## src/rtl/pipeline_stage_decode.sv

```systemverilog
// Decode stage: register file with write-through bypass, load-use hazard detection
// and a registered decode bundle that is handed to execute one cycle after fetch.
module pipeline_stage_decode #(
  parameter int XLEN      = 32,
  parameter int REG_COUNT = 32
) (
  input  logic            clock,
  input  logic            reset,
  input  logic            fetchValid,
  input  logic [XLEN-1:0] fetchProgramCounter,
  input  logic [4:0]      fetchRs1,
  input  logic [4:0]      fetchRs2,
  input  logic            fetchUsesRs2,
  input  logic [4:0]      fetchRd,
  input  logic            fetchRegWrite,
  input  logic            fetchMemRead,
  input  logic            fetchMemWrite,
  input  logic [XLEN-1:0] fetchImmediate,
  input  logic            jumpEnabled,
  input  logic            wbEnable,
  input  logic [4:0]      wbRegister,
  input  logic [XLEN-1:0] wbValue,
  output logic            stallOnDecode,
  output logic            decodeValid,
  output logic [XLEN-1:0] decodeProgramCounter,
  output logic [4:0]      decodeRs1,
  output logic [4:0]      decodeRs2,
  output logic [4:0]      decodeRd,
  output logic            decodeRegWrite,
  output logic            decodeMemRead,
  output logic            decodeMemWrite,
  output logic [XLEN-1:0] decodeOperand1,
  output logic [XLEN-1:0] decodeOperand2,
  output logic [XLEN-1:0] decodeImmediate,
  output logic [15:0]     stallCycles
);

  // Handshake: fetchValid qualifies the fetch bundle; while stallOnDecode is high
  // the fetch stage must hold that bundle unchanged. decodeValid qualifies every
  // decode* field; execute has no back-pressure, so a bubble is simply decodeValid=0.

  logic [REG_COUNT-1:0][XLEN-1:0] regFile;
  logic [XLEN-1:0]                operand1;
  logic [XLEN-1:0]                operand2;
  logic                           wbActive;
  logic                           hazard;
  logic                           bubble;

  assign wbActive = wbEnable && (wbRegister != 5'd0);

  // x0 is never written, so reading it straight from the array always yields 0.
  always_comb begin
    operand1 = regFile[fetchRs1];
    operand2 = regFile[fetchRs2];
    if (wbActive && (wbRegister == fetchRs1)) operand1 = wbValue;
    if (wbActive && (wbRegister == fetchRs2)) operand2 = wbValue;
  end

  assign hazard = fetchValid && decodeValid && decodeMemRead && (decodeRd != 5'd0) &&
                  ((decodeRd == fetchRs1) || (fetchUsesRs2 && (decodeRd == fetchRs2)));

  assign stallOnDecode = hazard && !jumpEnabled;
  assign bubble        = jumpEnabled || stallOnDecode || !fetchValid;

  always_ff @(posedge clock) begin
    if (!reset) begin
      regFile <= '0;
    end else if (wbActive) begin
      regFile[wbRegister] <= wbValue;
    end
  end

  always_ff @(posedge clock) begin
    if (!reset) begin
      stallCycles <= 16'd0;
    end else if (stallOnDecode && (stallCycles != 16'hFFFF)) begin
      stallCycles <= stallCycles + 16'd1;
    end
  end

  always_ff @(posedge clock) begin
    if (!reset || bubble) begin
      decodeValid          <= 1'b0;
      decodeProgramCounter <= '0;
      decodeRs1            <= 5'd0;
      decodeRs2            <= 5'd0;
      decodeRd             <= 5'd0;
      decodeRegWrite       <= 1'b0;
      decodeMemRead        <= 1'b0;
      decodeMemWrite       <= 1'b0;
      decodeOperand1       <= '0;
      decodeOperand2       <= '0;
      decodeImmediate      <= '0;
    end else begin
      decodeValid          <= 1'b1;
      decodeProgramCounter <= fetchProgramCounter;
      decodeRs1            <= fetchRs1;
      decodeRs2            <= fetchRs2;
      decodeRd             <= fetchRd;
      decodeRegWrite       <= fetchRegWrite;
      decodeMemRead        <= fetchMemRead;
      decodeMemWrite       <= fetchMemWrite;
      decodeOperand1       <= operand1;
      decodeOperand2       <= operand2;
      decodeImmediate      <= fetchImmediate;
    end
  end

endmodule
```

## config.mk

```make
export PLATFORM = ihp-sg13g2
export DESIGN_NAME = pipeline_stage_decode
export DESIGN_NICKNAME = d
export VERILOG_FILES = /design/src/rtl/pipeline_stage_decode.sv
export SDC_FILE = /design/constraint.sdc
export NUM_CORES = 2
export LEC_CHECK = 0
export BUFFER_PORTS_ARGS = -buffer_cell sg13g2_buf_2
export CAP_MARGIN = 5
export CORE_ASPECT_RATIO = 1.2
export CORE_MARGIN = 30
export CORE_UTILIZATION = 56
export CTS_CLUSTER_DIAMETER = 60
export DETAILED_ROUTE_END_ITERATION = 10
export HOLD_SLACK_MARGIN = 0.08
export PLACE_DENSITY = 0.79
export SKIP_CTS_REPAIR_TIMING = 1
export SLEW_MARGIN = 10
export SYNTH_ARGS = -nofsm -noshare
export SYNTH_HDL_FRONTEND = slang
export SYNTH_SLANG_ARGS = --single-unit
```

## constraint.sdc

```tcl
create_clock -name clock -period 1.3 [get_ports clock]
set_input_delay 0 -clock clock [delete_from_list [all_inputs] [get_ports clock]]
set_output_delay 0 -clock clock [all_outputs]
set_load 0.05 [all_outputs]
```

==> flow_metrics.env <==
export IMPL_slew_headroom_pct=84.0
export IMPL_rows=133
export IMPL_synth_top_area_share_pct=47.6
export IMPL_run_status="finished with violations"
export IMPL_finClkSkew_ns=0.0208
export IMPL_finalWirelength_mm=366
export IMPL_path_max_fanout=8
export IMPL_tapCellCount=0
export IMPL_worst_pin_slew_ns=0.401
export IMPL_metal4_length_mm=51.3
export IMPL_vias=62211
export IMPL_drive_gt1_share_pct=14.8
export IMPL_required_ns=1.50
export IMPL_h_tree_depth=5
export IMPL_syn_avg_cell_area_sq_um=19.0
export IMPL_grt_max_degree=17
export IMPL_grt_pass1_wl_mm=499
export IMPL_yosys_area_top_type="dfrbpq_1"
export IMPL_dr_pass1_iters=9
export IMPL_crit_path_end_kind="register"
export IMPL_floorplan_initialDensity_pct=56.3
export IMPL_synth_seq_cells=1155
export IMPL_synthTopCellsByArea="dfrbpq_1 (48%), mux4_1 (15%), a21oi_1 (6.6%)"
export IMPL_holdWs_ns=0.149
export IMPL_clk_pin_slew_worst_paths_ns=0.03
export IMPL_failed_checks="max-fanout violations, negative setup slack"
export IMPL_tritoncts="built"
export IMPL_pre_cts_slack_ns=-0.488
export IMPL_start_kind="register"
export IMPL_antenna_left=0
export IMPL_dp_hpwl_mm=272
export IMPL_powerDensity_nw_per_um2=597
export IMPL_synth_ff_type="dfrbpq_1"
export IMPL_yosysSeqAreaShare_pct=47.6
export IMPL_root_buffer="buf_16"
export IMPL_drv_slew=0
export IMPL_metal2_length_mm=168
export IMPL_routedWlPerCell_um=41.6
export IMPL_fill_cells=8451
export IMPL_clk_latency_ns=0.44
export IMPL_hold_viol=0
export IMPL_port_buffers=288
export IMPL_cts_buffers=201
export IMPL_final_common_cell="tiehi"
export IMPL_final_cell_mix="tiehi (1155), dfrbpq_1 (1142), a21oi_1 (864), nand2_1 (742), buf_1 (699)"
export IMPL_metal3_length_mm=145
export IMPL_drc_errors=0
export IMPL_cts_sinks=1155
export IMPL_vias_per_cell=7.07
export IMPL_cap_viol_max_count=0
export IMPL_pin_count=289
export IMPL_rsz0062_at_grt="true"
export IMPL_synth_distinct_cells=40
export IMPL_period_minus_slack_ns=1.64
export IMPL_die_height_um=565
export IMPL_path_class="reg2reg"
export IMPL_post_route_period_util_pct=126
export IMPL_netlist_area_sq_um=119000
export IMPL_coreArea_sq_um=211000
export IMPL_fp_dieArea_sq_um=271000
export IMPL_cellLeakagePower_nw=4880
export IMPL_placed_cells=8354
export IMPL_drv_fanout=1
export IMPL_drtIter0Drc=6657
export IMPL_place_congestion=0.540
export IMPL_antenna_found_initial=7
export IMPL_fmax_mhz=611
export IMPL_setup_viol=186
export IMPL_fin_ws_ns=-0.336
export IMPL_peakVddDrop_v=0.0381
export IMPL_grt_pass1_vias=56418
export IMPL_die_w_um=481
export IMPL_synthCells=6260
export IMPL_fin_cells=8803
export IMPL_hold_class="in2reg"
export IMPL_grt_usage_pct=16.4
export IMPL_arrival_ns=1.84
export IMPL_grt_overflow=0
export IMPL_areaGrowthSynthToFinish_pct=29.2
export IMPL_cts_buffer_depth=4
export IMPL_nNetsFinal=8889
export IMPL_yosys_warnings=1
[worst max-delay path: stages, from the launching register on]
cell      delay (ns)
dfrbpq_2        0.20
xor2_1          0.17
nor3_2          0.07
a22oi_1         0.11
or2_1           0.13
nand3_1         0.16
buf_8           0.14
buf_16          0.09
buf_16          0.07
a221oi_1        0.24
[final timing paths]
path                         to  depth (start not counted)  slack [ns]          from
max          decodeOperand2[12]                          9       -0.34   decodeRd[3]
min                regFile[232]                          7        0.15      wbEnable
max reg2reg  decodeOperand2[12]                          9       -0.34   decodeRd[3]
min reg2reg        regFile[908]                          2        0.32  regFile[908]
[registers in the layout, summed over array words and instances, names as in the netlist]
signal / count
decodeProgramCounter: 32
decodeOperand1: 32
decodeRs2: 5
decodeRegWrite: 1
stallCycles: 16
decodeOperand2: 32
decodeRs1: 5
decodeRd: 5
decodeImmediate: 32
decodeMemRead: 1
regFile: 992
decodeValid: 1
decodeMemWrite: 1
[cell usage after synthesis (2+ instances only)]
library cell  number
xnor2_1            9
o21ai_1          457
nand3_1           24
and4_1             6
and3_1             2
buf_4            120
or2_1              4
buf_2            271
a21oi_2            9
mux2_1           356
nand2_1          742
nor2b_1           20
a221oi_1          82
a21o_1            15
a21oi_1          868
nor2_1           534
nor3_1            48
xor2_1            13
buf_8             34
nor4_1            27
nor3_2             2
nand2b_1         250
or3_1              8
buf_16             7
and2_1           257
nand4_1            6
buf_1            332
inv_2              3
nor4_2             2
or4_1              5
dfrbpq_1        1155
mux4_1           461
nand3b_1           5
a22oi_1           81
inv_1             40
[metrics by stage]
step | total power, W | area [sq um] | setup TNS, ns | util [%]
final | 0.0916 | 154000 | -31.75 | 72.7
after global routing | 0.0929 | 154000 | -43.20 | 72.7
after CTS | 0.0906 | 150000 | -21.74 | 70.9
after detailed placement | 0.0556 | 140000 | -88.94 | 66.2
after global placement | 0.0555 | 140000 | -48.14 | 66.2
after floorplan | 0.0531 | 127000 | -1.48 | -
[power breakdown]
group	internal [W]	switching, W
clock	0.0238	0.0118
sequential	0.0485	0.000159
combinational	0.00352	0.00376
total	0.0759	0.0158
[per-layer routing]
layer	global-route usage [%]	part of all wire, %
Metal2	39.5	46
Metal3	23.7	40
Metal4	3.97	14
Metal5	0.0773	0.42
[cell type report]
cell class	instances	area (sq um)	share of cell area (%)
diodes	2	10.9	0.00709
clock buffers	213	9620	6.26
clock inverters	27	178	0.116
inverters	44	276	0.180
multi-input cells	4296	54600	35.5
flip-flops and latches	1155	56600	36.9
tie cells	1155	8380	5.46
repair buffers	1911	24000	15.6
[logic make-up (layout without fill, tap and decap cells)]
group	count (synthesis)	count (layout)	share of synthesized area [%]
and+or+nand+nor	1945	1945	13.1
AOI/OAI and AO/OA	1512	1512	12.1
DFF	1155	1155	47.6
muxes	817	817	20.2
buffers and inverters	808	2195	6.71
xor gates and xnor gates	22	22	0.269
other	1	1157	0.00611
(Power assumes the default switching activity.)
